$ cat src/rtl/ex_muldiv_unit_if.sv
// EX-stage to multiply/divide unit connection: operation request, HI/LO moves,
// and the unit's status and HI/LO register outputs.
interface ex_muldiv_unit_if;
  logic        start;
  logic [1:0]  op;
  logic [31:0] rs_val;
  logic [31:0] rt_val;
  logic        hilo_read;
  logic        mthi;
  logic        mtlo;
  logic        busy;
  logic        done;
  logic        stall;
  logic [31:0] hi;
  logic [31:0] lo;

  modport master (
    output start, op, rs_val, rt_val, hilo_read, mthi, mtlo,
    input  busy, done, stall, hi, lo
  );

  modport slave (
    input  start, op, rs_val, rt_val, hilo_read, mthi, mtlo,
    output busy, done, stall, hi, lo
  );
endinterface

$ cat src/rtl/ex_muldiv_unit.sv
// Iterative 32x32 multiply / 32/32 divide unit with architectural HI/LO,
// one bit per cycle, raising stall while HI/LO are not yet valid.
module ex_muldiv_unit (
  input  logic            clk,
  input  logic            reset,
  ex_muldiv_unit_if.slave bus
);

  typedef enum logic [1:0] {IDLE, RUN, FIX} state_t;

  state_t      state;
  state_t      state_next;
  logic [4:0]  count;
  logic [63:0] acc;
  logic [31:0] opb_mag;
  logic [31:0] rs_raw;
  logic        is_div;
  logic        is_signed;
  logic        neg_a;
  logic        neg_b;
  logic [31:0] hi_reg;
  logic [31:0] lo_reg;
  logic        done_reg;

  logic        in_signed;
  logic [31:0] mag_a;
  logic [31:0] mag_b;
  logic [32:0] mul_sum;
  logic [63:0] mul_next;
  logic [32:0] div_shift;
  logic [31:0] div_diff;
  logic        div_ge;
  logic [63:0] div_next;
  logic [63:0] prod;
  logic [31:0] fix_hi;
  logic [31:0] fix_lo;

  always_ff @(posedge clk or posedge reset) begin
    if (reset) state <= IDLE;
    else       state <= state_next;
  end

  always_comb begin
    state_next = state;
    case (state)
      IDLE:    if (bus.start) state_next = RUN;
      RUN:     if (count == 5'd31) state_next = FIX;
      FIX:     state_next = IDLE;
      default: state_next = IDLE;
    endcase
  end

  // Both operations start from acc = {0, |rs|}: multiply shifts the multiplier
  // out of the low half, divide shifts the dividend into the remainder half.
  always_comb begin
    in_signed = ~bus.op[0];
    mag_a     = (in_signed && bus.rs_val[31]) ? (32'd0 - bus.rs_val) : bus.rs_val;
    mag_b     = (in_signed && bus.rt_val[31]) ? (32'd0 - bus.rt_val) : bus.rt_val;

    mul_sum   = {1'b0, acc[63:32]} + {1'b0, opb_mag};
    mul_next  = acc[0] ? {mul_sum, acc[31:1]} : {1'b0, acc[63:1]};

    div_shift = {acc[63:32], acc[31]};
    div_diff  = div_shift[31:0] - opb_mag;
    div_ge    = (div_shift >= {1'b0, opb_mag});
    div_next  = div_ge ? {div_diff, acc[30:0], 1'b1}
                       : {div_shift[31:0], acc[30:0], 1'b0};
  end

  always_comb begin
    prod   = (is_signed && (neg_a ^ neg_b)) ? (64'd0 - acc) : acc;
    fix_hi = prod[63:32];
    fix_lo = prod[31:0];
    if (is_div) begin
      if (opb_mag == 32'd0) begin
        fix_hi = rs_raw;
        fix_lo = 32'hFFFF_FFFF;
      end else begin
        fix_lo = (is_signed && (neg_a ^ neg_b)) ? (32'd0 - acc[31:0]) : acc[31:0];
        fix_hi = (is_signed && neg_a) ? (32'd0 - acc[63:32]) : acc[63:32];
      end
    end
  end

  always_ff @(posedge clk or posedge reset) begin
    if (reset) begin
      count     <= 5'd0;
      acc       <= 64'd0;
      opb_mag   <= 32'd0;
      rs_raw    <= 32'd0;
      is_div    <= 1'b0;
      is_signed <= 1'b0;
      neg_a     <= 1'b0;
      neg_b     <= 1'b0;
      hi_reg    <= 32'd0;
      lo_reg    <= 32'd0;
      done_reg  <= 1'b0;
    end else begin
      done_reg <= 1'b0;
      case (state)
        IDLE: begin
          if (bus.start) begin
            count     <= 5'd0;
            acc       <= {32'd0, mag_a};
            opb_mag   <= mag_b;
            rs_raw    <= bus.rs_val;
            is_div    <= bus.op[1];
            is_signed <= in_signed;
            neg_a     <= in_signed & bus.rs_val[31];
            neg_b     <= in_signed & bus.rt_val[31];
          end else begin
            if (bus.mthi) hi_reg <= bus.rs_val;
            if (bus.mtlo) lo_reg <= bus.rs_val;
          end
        end
        RUN: begin
          acc   <= is_div ? div_next : mul_next;
          count <= count + 5'd1;
        end
        FIX: begin
          hi_reg   <= fix_hi;
          lo_reg   <= fix_lo;
          done_reg <= 1'b1;
        end
        default: ;
      endcase
    end
  end

  assign bus.busy  = (state != IDLE);
  assign bus.done  = done_reg;
  assign bus.stall = bus.busy & (bus.start | bus.hilo_read | bus.mthi | bus.mtlo);
  assign bus.hi    = hi_reg;
  assign bus.lo    = lo_reg;

endmodule

$ cat src/flat_wrapper.sv
// flat-port wrapper written by rule: the top's interface ports become plain ports
module ex_muldiv_unit_flat 
  (clk, reset, bus_start, bus_op, bus_rs_val, bus_rt_val, bus_hilo_read, bus_mthi, bus_mtlo, bus_busy, bus_done, bus_stall, bus_hi, bus_lo);
  ex_muldiv_unit_if bus_i ();
  input  logic clk;
  input  logic reset;
  input wire logic [$bits(bus_i.start)-1:0] bus_start;
  input wire logic [$bits(bus_i.op)-1:0] bus_op;
  input wire logic [$bits(bus_i.rs_val)-1:0] bus_rs_val;
  input wire logic [$bits(bus_i.rt_val)-1:0] bus_rt_val;
  input wire logic [$bits(bus_i.hilo_read)-1:0] bus_hilo_read;
  input wire logic [$bits(bus_i.mthi)-1:0] bus_mthi;
  input wire logic [$bits(bus_i.mtlo)-1:0] bus_mtlo;
  output wire logic [$bits(bus_i.busy)-1:0] bus_busy;
  output wire logic [$bits(bus_i.done)-1:0] bus_done;
  output wire logic [$bits(bus_i.stall)-1:0] bus_stall;
  output wire logic [$bits(bus_i.hi)-1:0] bus_hi;
  output wire logic [$bits(bus_i.lo)-1:0] bus_lo;
  assign bus_i.start = bus_start;
  assign bus_i.op = bus_op;
  assign bus_i.rs_val = bus_rs_val;
  assign bus_i.rt_val = bus_rt_val;
  assign bus_i.hilo_read = bus_hilo_read;
  assign bus_i.mthi = bus_mthi;
  assign bus_i.mtlo = bus_mtlo;
  assign bus_busy = bus_i.busy;
  assign bus_done = bus_i.done;
  assign bus_stall = bus_i.stall;
  assign bus_hi = bus_i.hi;
  assign bus_lo = bus_i.lo;
  ex_muldiv_unit u_core (.clk(clk), .reset(reset), .bus(bus_i));
endmodule
$ cat config.mk
export PLATFORM = ihp-sg13g2
export DESIGN_NAME = ex_muldiv_unit_flat
export DESIGN_NICKNAME = d
export VERILOG_FILES = /design/src/rtl/ex_muldiv_unit_if.sv /design/src/rtl/ex_muldiv_unit.sv /design/src/flat_wrapper.sv
export SDC_FILE = /design/constraint.sdc
export NUM_CORES = 1
export LEC_CHECK = 0
export BUFFER_PORTS_ARGS = -buffer_cell sg13g2_buf_2
export CORE_MARGIN = 18
export CORE_UTILIZATION = 55
export DETAILED_ROUTE_END_ITERATION = 12
export HOLD_SLACK_MARGIN = 0.1
export PLACE_DENSITY = 0.82
export SLEW_MARGIN = 5
export SYNTH_ARGS = -nofsm -noshare
export SYNTH_HDL_FRONTEND = slang
export SYNTH_SLANG_ARGS = --single-unit
$ cat constraint.sdc
create_clock -name clk -period 7.3 [get_ports clk]
set_input_delay 1.825 -clock clk [delete_from_list [all_inputs] [get_ports clk]]
set_output_delay 1.825 -clock clk [all_outputs]
set_load 0.005 [all_outputs]
==> results of run 1 <==
-- worst paths after layout --
kind | from | to | slack [ps] | depth (start not counted)
hold / removal | u_core.bus.hi[6] | u_core.bus.hi[6] | 290 | 2
setup reg to reg | u_core.acc[31] | u_core.acc[41] | 3930 | 17
min in group asynchronous | reset | u_core.state[1] | 1920 | 2
setup / recovery | bus_start | bus_stall | 3280 | 4
max in group asynchronous | reset | u_core.rs_raw[13] | 4300 | 6
hold reg to reg | u_core.bus.hi[6] | u_core.bus.hi[6] | 290 | 2
-- cells in the mapped netlist (all sizes together), types with 38 or more instances --
master	n
a21o	38
a21oi	168
a22oi	58
and2	50
buf	299
dfrbpq	204
inv	80
mux2	43
nand2	303
nand2b	44
nand3	67
nor2	188
nor3	51
o21ai	347
xnor2	184
xor2	75
-- cells in the final DEF (no fill, tap or decap), drive strengths merged, types with 7 or more instances in the layout --
cell	count
a21oi	168
and4	8
a21o	38
inv	81
dfrbpq	204
nand3	67
and2	50
and3	8
or3	7
nand2	303
nor2	188
a221oi	18
a22oi	58
nand4	17
buf	408
nor2b	31
xnor2	184
nor3	51
xor2	75
nor4	37
nand2b	44
or2	17
o21ai	347
mux2	43
-- per-stage QoR --
stage,std cells,total power [W],util,hold slack [ps]
2_1_floorplan,2354,0.005081,-,262.3
4_1_cts,2464,0.006679,0.5879,286.3
3_5_place_dp,2430,0.005729,0.5626,277.5
3_3_place_gp,2430,0.005599,0.5626,272.3
6_report,2464,0.006764,0.5879,286.4
5_1_grt,2464,0.007151,0.5879,303.1
-- tightest hold or removal path, cell delays in order (launching register included) --
cell and delay, ps:
dfrbpq_1 180, nand2_1 40, o21ai_1 40
-- layer usage --
layer / global-route usage / wire length [um] / up-vias
Metal1: - / - / 8221
Metal2: 0.2779 / 31970 / 7847
Metal3: 0.2231 / 36440 / 721
Metal4: 0.004275 / 4559 / 9
Metal5: 0.0006070 / 116 / -
-- where the power goes --
part / total, W / switching (W) / internal (W)
registers: 0.00254 / 0.000359 / 0.00218
logic: 0.00328 / 0.00190 / 0.00137
clock network: 0.000943 / 0.000337 / 0.000605
-- logic make-up (layout without fill, tap and decap cells) --
kind of cell	count (synthesis)	after routing
muxes	43	43
xor gates and xnor gates	259	259
DFF	204	204
buffers and inverters	379	489
AOI/OAI and AO/OA	629	629
and+or+nand+nor	840	840
-- layout make-up --
| cell class | instances | area [um2] |
|---|---|---|
| clock buffer | 33 | 1388 |
| fill | 3014 | 22810 |
| sequential | 204 | 9994 |
| clock inverter | 1 | 10.89 |
| timing repair buffer | 375 | 2972 |
| inverter | 80 | 437.3 |
| multi-input combinational | 1771 | 17730 |
==> metrics.md, run 1 <==
| Metric | Value |
|---|---|
| Outcome | finished, final reports clean |
| Delay-heaviest family, CP | simple AND/OR/NAND/NOR gates |
| Period utilisation layout | 0.5512 |
| Xor/xnor cell area share of the yosys netlist | 0.1219 |
| Post-DP HPWL | 58,530 um |
| Net Count, Synth | roughly 2.4k |
| Fmax | roughly 250 MHz |
| Initial Util | 0.5574 |
| Antenna Diode Count | 0 |
| Setup TNS | 0 ps |
| Simple-Gate Fraction of Synth Area | 0.2315 |
| Ys flop type | dfrbpq_1 |
| TritonCTS Buffers | 31 |
| Setup-failing EPs final | 0 |
| #FFs+latches synth | 204 |
| Final WL | 73,090 um |
| Cell count after synthesis | 2,354 |
| Top reg by flops | u_core.acc |
| Cell area after synthesis | ~0.031 mm2 |
| Port bufs | 138 |
| Yosys cell types | 39 |
| Synth area leader | dfrbpq_1 |
| Post-DR wirelength/cell | 29.66 um |
| Pins over their fanout limit | 0 |
| Initial antenna violation count | 0 |
| Core Region | 0.05535 mm2 |
| Largest stage delay on the critical path | 150 ps |
| Number of global-route vias before repair | 16.15k |
| Crit end category | output port |
| CTS tree | done |
| Dpl cell area | 0.03114 mm2 |
| Tmin final | 4024 ps |
| Initial DRC count | 1,310 |
| Top-area cell type share of the netlist area | 0.3240 |
| Worst slew pin tran | 473.7 ps |
| Setup Crit Path Kind | input pin to output port |
| Die area | 0.07444 mm2 |
| Max Clock Skew | 13.88 ps |
| Die Width | 272.8 um |
| Mux contribution to synthesized area | 0.02529 |
| Max-Cap Viols | 0 |
| Clock Latency Late Sink | between 300 and 400 ps |
| Die H | ~270 um |
| Maximum vdd ir drop | 6780 uV |
| DR vias/cell | just under 7 |
| Setup repair bufs after CTS | 0 |
| First-pass GRT wire length | 111,300 um |
| Net count, final | between 2k and 3k |
| Worst slew margin | 0.8111 |
| Tot GR Track Use | 0.1253 |
| Drt first pass iters | 4 |
| CP bufs+invs | 2 |
| Largest net degree at the start of global routing | 9 |
| Cts repair resizes | 0 |
| Area grow syn2layout | 5.470% |
| Area contributors post-synth | dfrbpq_1 (32%), o21ai_1 (10%), xnor2_1 (8.7%), nand2_1 (7.0%), buf_1 (4.9%) |
| # IOs | 139 |
| Sink Count | 204 |
| DRC | 0 |
| GRT Residual Overflow | 0 |
| Worst-path clk slew | approximately 30 ps |
| Max reg flops | 64 |
| Antenna Violating Nets Remaining | 0 |
| Register area share after synthesis | 0.3240 |
| Class of the worst hold path | flop to flop |
| Dpl ws | 3153 ps |
| Rows | 62 |
| Warnings, synthesis | 1 |
| Compound-Gate Fraction of Synth Area | 0.1962 |
| CP Data Required Time | 5480 ps |
| Final Slew Violations | 0 |
| Pleak | 1611 nW |
| Final hold vios | 0 |
| Final worst slack | roughly 3300 ps |
| Clock H-tree levels | 2 |
| Vias | 16.80k |
| RSZ-0062 raised after global routing | false |
| Max FO, Critical Path | 4 |
| Pwr/cell area | between 200 and 250 mW/mm2 |
| Syn avg cell area | around 13 um2 |
| Tap cells | 0 |
| Share of layout cells above drive strength 1 | 0.07995 |
| Crit path launch type | input pin |
| Top cell by count, worst path | buf_2 |
| Largest family of logic cells by synthesized area | simple AND/OR/NAND/NOR gates |
| Critical Path, Cell by Cell | buf_2 -> nor4_1 -> nor2_1 -> buf_2 |
| Hold buffers post-CTS | 0 |
| CTS max path bufs | 3 |
| Post-route cell area | between 0.03 and 0.04 mm2 |
| GPL Wtd Cong | 0.5158 |
| Clock root buffer | buf_8 |
| Crit path DAT | approximately 2200 ps |
| Slowest CP cell | nor4_1 |
Note: power is estimated with default switching activity, not from simulation.
==> run 2: changes to the inputs <==
==> constraint.sdc (replaced) <==
create_clock -name clk -period 4.1 [get_ports clk]
set_input_delay 1.025 -clock clk [delete_from_list [all_inputs] [get_ports clk]]
set_output_delay 1.025 -clock clk [all_outputs]
set_load 0.005 [all_outputs]
==> run 2 against run 1 <==
Cell area about the same; via count up 1.0%; wire length about the same; sequential power up 78%; critical path type is now flop to flop.
==> metrics.md, run 2 (synthesized netlist as in run 1, its figures left out) <==
| Metric | Value |
|---|---|
| Post-DP HPWL | 58,010 um |
| Worst r2r src | u_core.acc[31] |
| Pins over their fanout limit | 0 |
| Port bufs | roughly 140 |
| Initial DRC count | 1,389 |
| Multi-input logic area | 0.01773 mm2 |
| Vias | 16.97k |
| Metal2 Routed Length | 32,630 um |
| Crit end category | flop |
| Final WL | 73,120 um |
| Hold buffers post-CTS | 0 |
| CP Data Required Time | 4290 ps |
| Crit path DAT | 3390 ps |
| Die area | approximately 0.074 mm2 |
| Setup-failing EPs final | 0 |
| Period utilisation layout | 0.7813 |
| Worst-path clk slew | 30 ps |
| Net count, final | 2,534 |
| Top reg by flops | u_core.acc |
| DR vias/cell | 6.889 |
| CTS max path bufs | 3 |
| DRC | 0 |
| Sink Count | 204 |
| Post-DR wirelength/cell | 29.69 um |
| WHS Path Cells | 2 |
| RR Endpoint | u_core.acc[41] |
| TritonCTS Buffers | 31 |
| Metal4 wire length | 4841 um |
| Final Slew Violations | 0 |
| Worst Min Path Start | u_core.bus.hi[22] |
| Max FO, Critical Path | 8 |
| RSZ-0062 raised after global routing | false |
| Antenna Violating Nets Remaining | 0 |
| Die H | 272.8 um |
| Most frequent cells in the layout | o21ai_1 (347), nand2_1 (298), buf_1 (235) |
| Seq. cell area | 0.009994 mm2 |
| Crit path launch type | flop |
| Commonest non-fill, non-tap cell in the layout | o21ai_1 |
| # IOs | between 100 and 150 |
| Tmin final | 3203 ps |
| Max Clock Skew | 17.24 ps |
| Hold endpoint | u_core.bus.hi[22] |
| Antenna Diode Count | 0 |
| Outcome | finished, final reports clean |
| Area grow syn2layout | 5.476% |
| Number of fill cells | ~3k |
| Number of global-route vias before repair | 16.08k |
| Tap cells | 0 |
| Clock H-tree levels | 2 |
| Metal3 WL | 35,410 um |
| Class of the worst hold path | flop to flop |
| Pleak | 1607 nW |
| Cts repair resizes | 0 |
| Die Width | ~270 um |
| Rows | 62 |
| Reg-to-reg slack, setup | 900 ps |
| First-pass GRT wire length | 110,900 um |
| Pwr/cell area | ~370 mW/mm2 |
| Post-route cell area | roughly 0.033 mm2 |
| Setup TNS | 0 ps |
| Clock Latency Late Sink | 320 ps |
| Hold slack | 284.6 ps |
| Final hold vios | 0 |
| GPL Wtd Cong | 0.5130 |
| Max reg flops | 64 |
| Fmax | 312.2 MHz |
| Max-Cap Viols | 0 |
| Largest net degree at the start of global routing | 9 |
| Drt first pass iters | 5 |
| Core Region | approximately 0.055 mm2 |
| Tot GR Track Use | 0.1251 |
| Setup repair bufs after CTS | 0 |
| Initial Util | 0.5574 |
| Setup Crit Path Kind | flop to flop |
| CTS tree | done |
| Dpl cell area | 0.03114 mm2 |
| Clock root buffer | buf_8 |
| Worst slew margin | 0.8134 |
| Maximum vdd ir drop | 10,740 uV |
| GRT Residual Overflow | 0 |
| Worst slew pin tran | 467.8 ps |
| Worst Reg-to-Reg Cells | 17 |
| Share of layout cells above drive strength 1 | 0.08080 |
| Initial antenna violation count | 0 |
-- run 2: cell count changes in the layout (fill, tap and decap cells not counted) --
| cell | change |
|---|---|
| buf_1 | -2 |
| inv_2 | +1 |
| buf_4 | +1 |
| inv_1 | -1 |
-- run 2: worst max path at each step --
stage | startpoint | to | cells past startpoint
detailed placement | bus_rt_val[1] | u_core.opb_mag[27] | 15
global route | u_core.acc[31] | u_core.acc[43] | 17
finish | u_core.acc[31] | u_core.acc[41] | 17
global placement | bus_rt_val[0] | u_core.opb_mag[30] | 16
CTS | u_core.acc[31] | u_core.acc[41] | 17
floorplan | bus_rt_val[1] | u_core.opb_mag[30] | 19
-- run 2: stage by stage --
step | power [W] | std cells | setup WS [ps] | util
after global routing | 0.01273 | 2463 | 648.0 | 0.5879
after global placement | 0.009941 | 2429 | 841.9 | 0.5626
after CTS | 0.01189 | 2463 | 940.6 | 0.5879
after floorplan | 0.009025 | 2354 | 988.8 | -
final | 0.01204 | 2463 | 896.6 | 0.5879
after detailed placement | 0.01018 | 2429 | 773.1 | 0.5626
-- run 2: cell type report --
class,instances,area share
Inverter,80,0.01349
Clock buffer,33,0.04266
Timing Repair Buffer,374,0.09134
Clock inverter,1,0.0003346
Multi-Input combinational cell,1771,0.5450
Sequential cell,204,0.3071
-- run 2: routing by layer --
layer,global-route usage,up-vias,part of all wire
Metal5,0.0007937,-,0.0033
Metal4,0.005257,31,0.066
Metal3,0.2172,818,0.48
Metal2,0.2831,7906,0.45
Metal1,-,8213,-
-- run 2: worst max-delay path, cell delays in order, from the launching register on --
cell	delay [ps]
dfrbpq_1	300
nor2b_1	100
a21oi_1	160
o21ai_1	210
o21ai_1	200
and4_1	210
and3_1	170
nor3_2	90
a21o_1	140
a22oi_1	230
nor4_1	120
nor4_2	370
buf_1	210
buf_1	150
nand4_1	130
xnor2_1	120
a21o_1	130
o21ai_1	30
-- run 2: power by group --
part / total [W] / internal [W] / switching [W]
combinational: 0.00583 / 0.00245 / 0.00339
sequential: 0.00452 / 0.00389 / 0.000635
clock: 0.00169 / 0.00108 / 0.000611
==> run 3: changes to the inputs <==
--- a/config.mk
+++ b/config.mk
@@ -5,6 +5,7 @@
 export SDC_FILE = /design/constraint.sdc
 export NUM_CORES = 1
 export LEC_CHECK = 0
+export ABC_AREA = 1
 export BUFFER_PORTS_ARGS = -buffer_cell sg13g2_buf_2
 export CORE_MARGIN = 18
 export CORE_UTILIZATION = 55
==> constraint.sdc (replaced) <==
create_clock -name clk -period 3.1 [get_ports clk]
set_input_delay 0.775 -clock clk [delete_from_list [all_inputs] [get_ports clk]]
set_output_delay 0.775 -clock clk [all_outputs]
set_load 0.005 [all_outputs]
==> run 3 against run 2 <==
The flow now finishes with violations (setup timing); sequential cell count is the same; maximum frequency fell by 8.3%; critical path type unchanged; critical endpoint unchanged; die area grew 0.23%.
==> metrics.md, run 3 <==
| Metric | Value |
|---|---|
| Outcome | complete, but fails checks |
| Failing checks | setup timing |
| Delay-heaviest family, CP | buffers and inverters |
| Dpl ws | -402.2 ps |
| Final WL | 84,610 um |
| Final worst slack | -394.1 ps |
| Drt first pass iters | 5 |
| Worst-path clk slew | 30 ps |
| Top cell by count, worst path | buf_1 |
| Initial antenna violation count | 0 |
| Tot GR Track Use | 0.1417 |
| GPL Wtd Cong | 0.5468 |
| Largest stage delay on the critical path | between 200 and 250 ps |
| Worst slew margin | 0.7352 |
| Number of global-route vias before repair | 19.30k |
| Max-Cap Viols | 0 |
| Largest net degree at the start of global routing | 9 |
| Worst slew pin tran | ~660 ps |
| GRT Residual Overflow | 0 |
| Syn avg cell area | ~12 um2 |
| Synth area leader | dfrbpq_1 |
| Clock Latency Late Sink | 320 ps |
| Yosys cell types | 37 |
| Net count, final | 3,294 |
| Pwr/cell area | 486.4 mW/mm2 |
| # IOs | 139 |
| Register area share after synthesis | 0.3231 |
| Antenna Diode Count | 0 |
| Hold buffers post-CTS | 0 |
| DR vias/cell | 6.613 |
| Initial Util | 0.5577 |
| Ys flop type | dfrbpq_1 |
| TritonCTS Buffers | 31 |
| Final Slew Violations | 0 |
| Most numerous cell in the Yosys netlist | nand2_1 |
| CP bufs+invs | 27 |
| Share of layout cells above drive strength 1 | 0.1340 |
| Max reg flops | 64 |
| Maximum vdd ir drop | 24,810 uV |
| Initial DRC count | 2,197 |
| Rows | 62 |
| Slowest CP cell | dfrbpq_2 |
| CP Data Required Time | 3300 ps |
| Dpl cell area | 0.03291 mm2 |
| Antenna Violating Nets Remaining | 0 |
| Commonest non-fill, non-tap cell in the layout | buf_1 |
| CTS max path bufs | 3 |
| Area contributors post-synth | dfrbpq_1 (32%), a21oi_1 (9.9%), nand2_1 (9.2%), o21ai_1 (7.4%), nor2_1 (5.6%) |
| Clock root buffer | buf_8 |
| Setup-failing EPs final | between 70 and 80 |
| Die area | 0.07461 mm2 |
| Pleak | 1391 nW |
| Tmin final | 3494 ps |
| Worst setup path start | u_core.acc[32] |
| Die H | 273.2 um |
| Crit path DAT | 3690 ps |
| Class of the worst hold path | flop to flop |
| Worst Min Path Start | u_core.bus.lo[30] |
| Final hold vios | 0 |
| Port bufs | 138 |
| Pins over their fanout limit | 0 |
| Post-route cell area | 0.03727 mm2 |
| Most frequent cells in the layout | buf_1 (671), nand2_1 (326), a21oi_1 (317) |
| Cell count after synthesis | 2,566 |
| Max FO, Critical Path | 3 |
| Cell area after synthesis | 0.03093 mm2 |
| Top-area cell type share of the netlist area | 0.3231 |
| DRC | 0 |
| Vias | about 21k |
| First-pass GRT wire length | between 100,000 and 150,000 um |
| Post-DP HPWL | 59,220 um |
| Crit path launch type | flop |
| Die Width | ~270 um |
| Fmax | 286.2 MHz |
| Warnings, synthesis | 1 |
| Period utilisation layout | 1.127 |
| Worst r2r src | u_core.acc[32] |
| Tap cells | 0 |
| CTS tree | done |
| Area grow syn2layout | 20.48% |
| Post-DR wirelength/cell | approximately 26 um |
| #FFs+latches synth | about 200 |
| Setup Crit Path Kind | flop to flop |
| Crit end category | flop |
| Top reg by flops | u_core.acc |
| Sink Count | 204 |
| Net Count, Synth | approximately 2.6k |
| Core Region | 0.05546 mm2 |
| Commonest cells in the netlist | nand2_1 (390), a21oi_1 (337), inv_1 (269) |
| RSZ-0062 raised after global routing | true |
| Clock H-tree levels | 2 |
| Max Clock Skew | 12.26 ps |
## run 3: changes by cell type after synthesis, moves of 46 or more
| cell | change |
|---|---|
| a21oi_1 | +170 |
| a22oi_1 | +47 |
| buf_1 | -66 |
| buf_2 | -48 |
| buf_4 | +46 |
| inv_1 | +190 |
| nand2_1 | +92 |
| nand3_1 | +87 |
| nor2_1 | +51 |
| o21ai_1 | -96 |
| xnor2_1 | -95 |
| xor2_1 | -52 |
## run 3: cells by family (layout without fill, tap and decap cells)
kind of cell / Yosys count / count (layout) / share of synthesized area
buf+inv: 538 / 1195 / 0.1396
simple gates: 984 / 984 / 0.2592
compound gates: 724 / 724 / 0.2231
mux: 4 / 4 / 0.002347
flops: 204 / 204 / 0.3231
xor+xnor: 112 / 112 / 0.05256
## run 3: per-stage QoR
step | TNS [ps] | hold slack, ps | total power, W | instances | utilization
3_5_place_dp | -12050 | 289.4 | 0.01404 | 2891 | 0.5935
5_1_grt | -31940 | 307.7 | 0.01925 | 3223 | 0.6720
2_1_floorplan | -326.4 | 274.8 | 0.01195 | 2566 | -
4_1_cts | -2511 | 296.7 | 0.01704 | 3196 | 0.6562
3_3_place_gp | -2307 | 287.1 | 0.01371 | 2891 | 0.5935
6_report | -14850 | 296.6 | 0.01813 | 3223 | 0.6720
## run 3: power by group
part	total [W]	internal, W	switching (W)
clock network	0.00225	0.00143	0.000824
logic	0.00983	0.00399	0.00584
registers	0.00604	0.00528	0.000758
total	0.0181	0.0107	0.00742
## run 3: worst register-to-register path: cells and delay by family (launching register included)
family	cells	stage delay, ps
compound gates	3	280
buf+inv	27	1870
flops	1	210
simple gates	13	970
## run 3: timing repair
action / 4_1_cts / 5_1_grt
endpoints found under the setup margin: 69 / 86
setup buffers: 272 / 88
pin swaps: 11 / 79
resized for setup: 28 / 137
## run 3: area by class of cell
class,instances,area [um2]
clock inverter,1,10.89
fill,2724,18190
sequential,204,10010
clock buffer,33,1388
timing repair buffer,860,6991
inverter,301,1764
multi-input combinational,1824,17110
## run 3: path summary, 6_finish.rpt
kind                                      to  slack, ps  cells after the start
min reg2reg                u_core.bus.lo[30]        300                      2
max reg2reg                   u_core.acc[41]       -390                     43
min                        u_core.bus.lo[30]        300                      2
max in group asynchronous  u_core.rs_raw[21]       1550                      5
max                           u_core.acc[41]       -390                     43
min in group asynchronous   u_core.bus.lo[0]        870                      3
## run 3: layer usage
layer | wire length [um] | GRT usage | up-vias | part of all wire
Metal1 | - | - | 9852 | -
Metal2 | 39420 | 0.3601 | 9725 | 0.47
Metal3 | 33440 | 0.2008 | 1697 | 0.40
Metal4 | 11560 | 0.02475 | 40 | 0.14
Metal5 | 190 | 0 | - | 0.0022
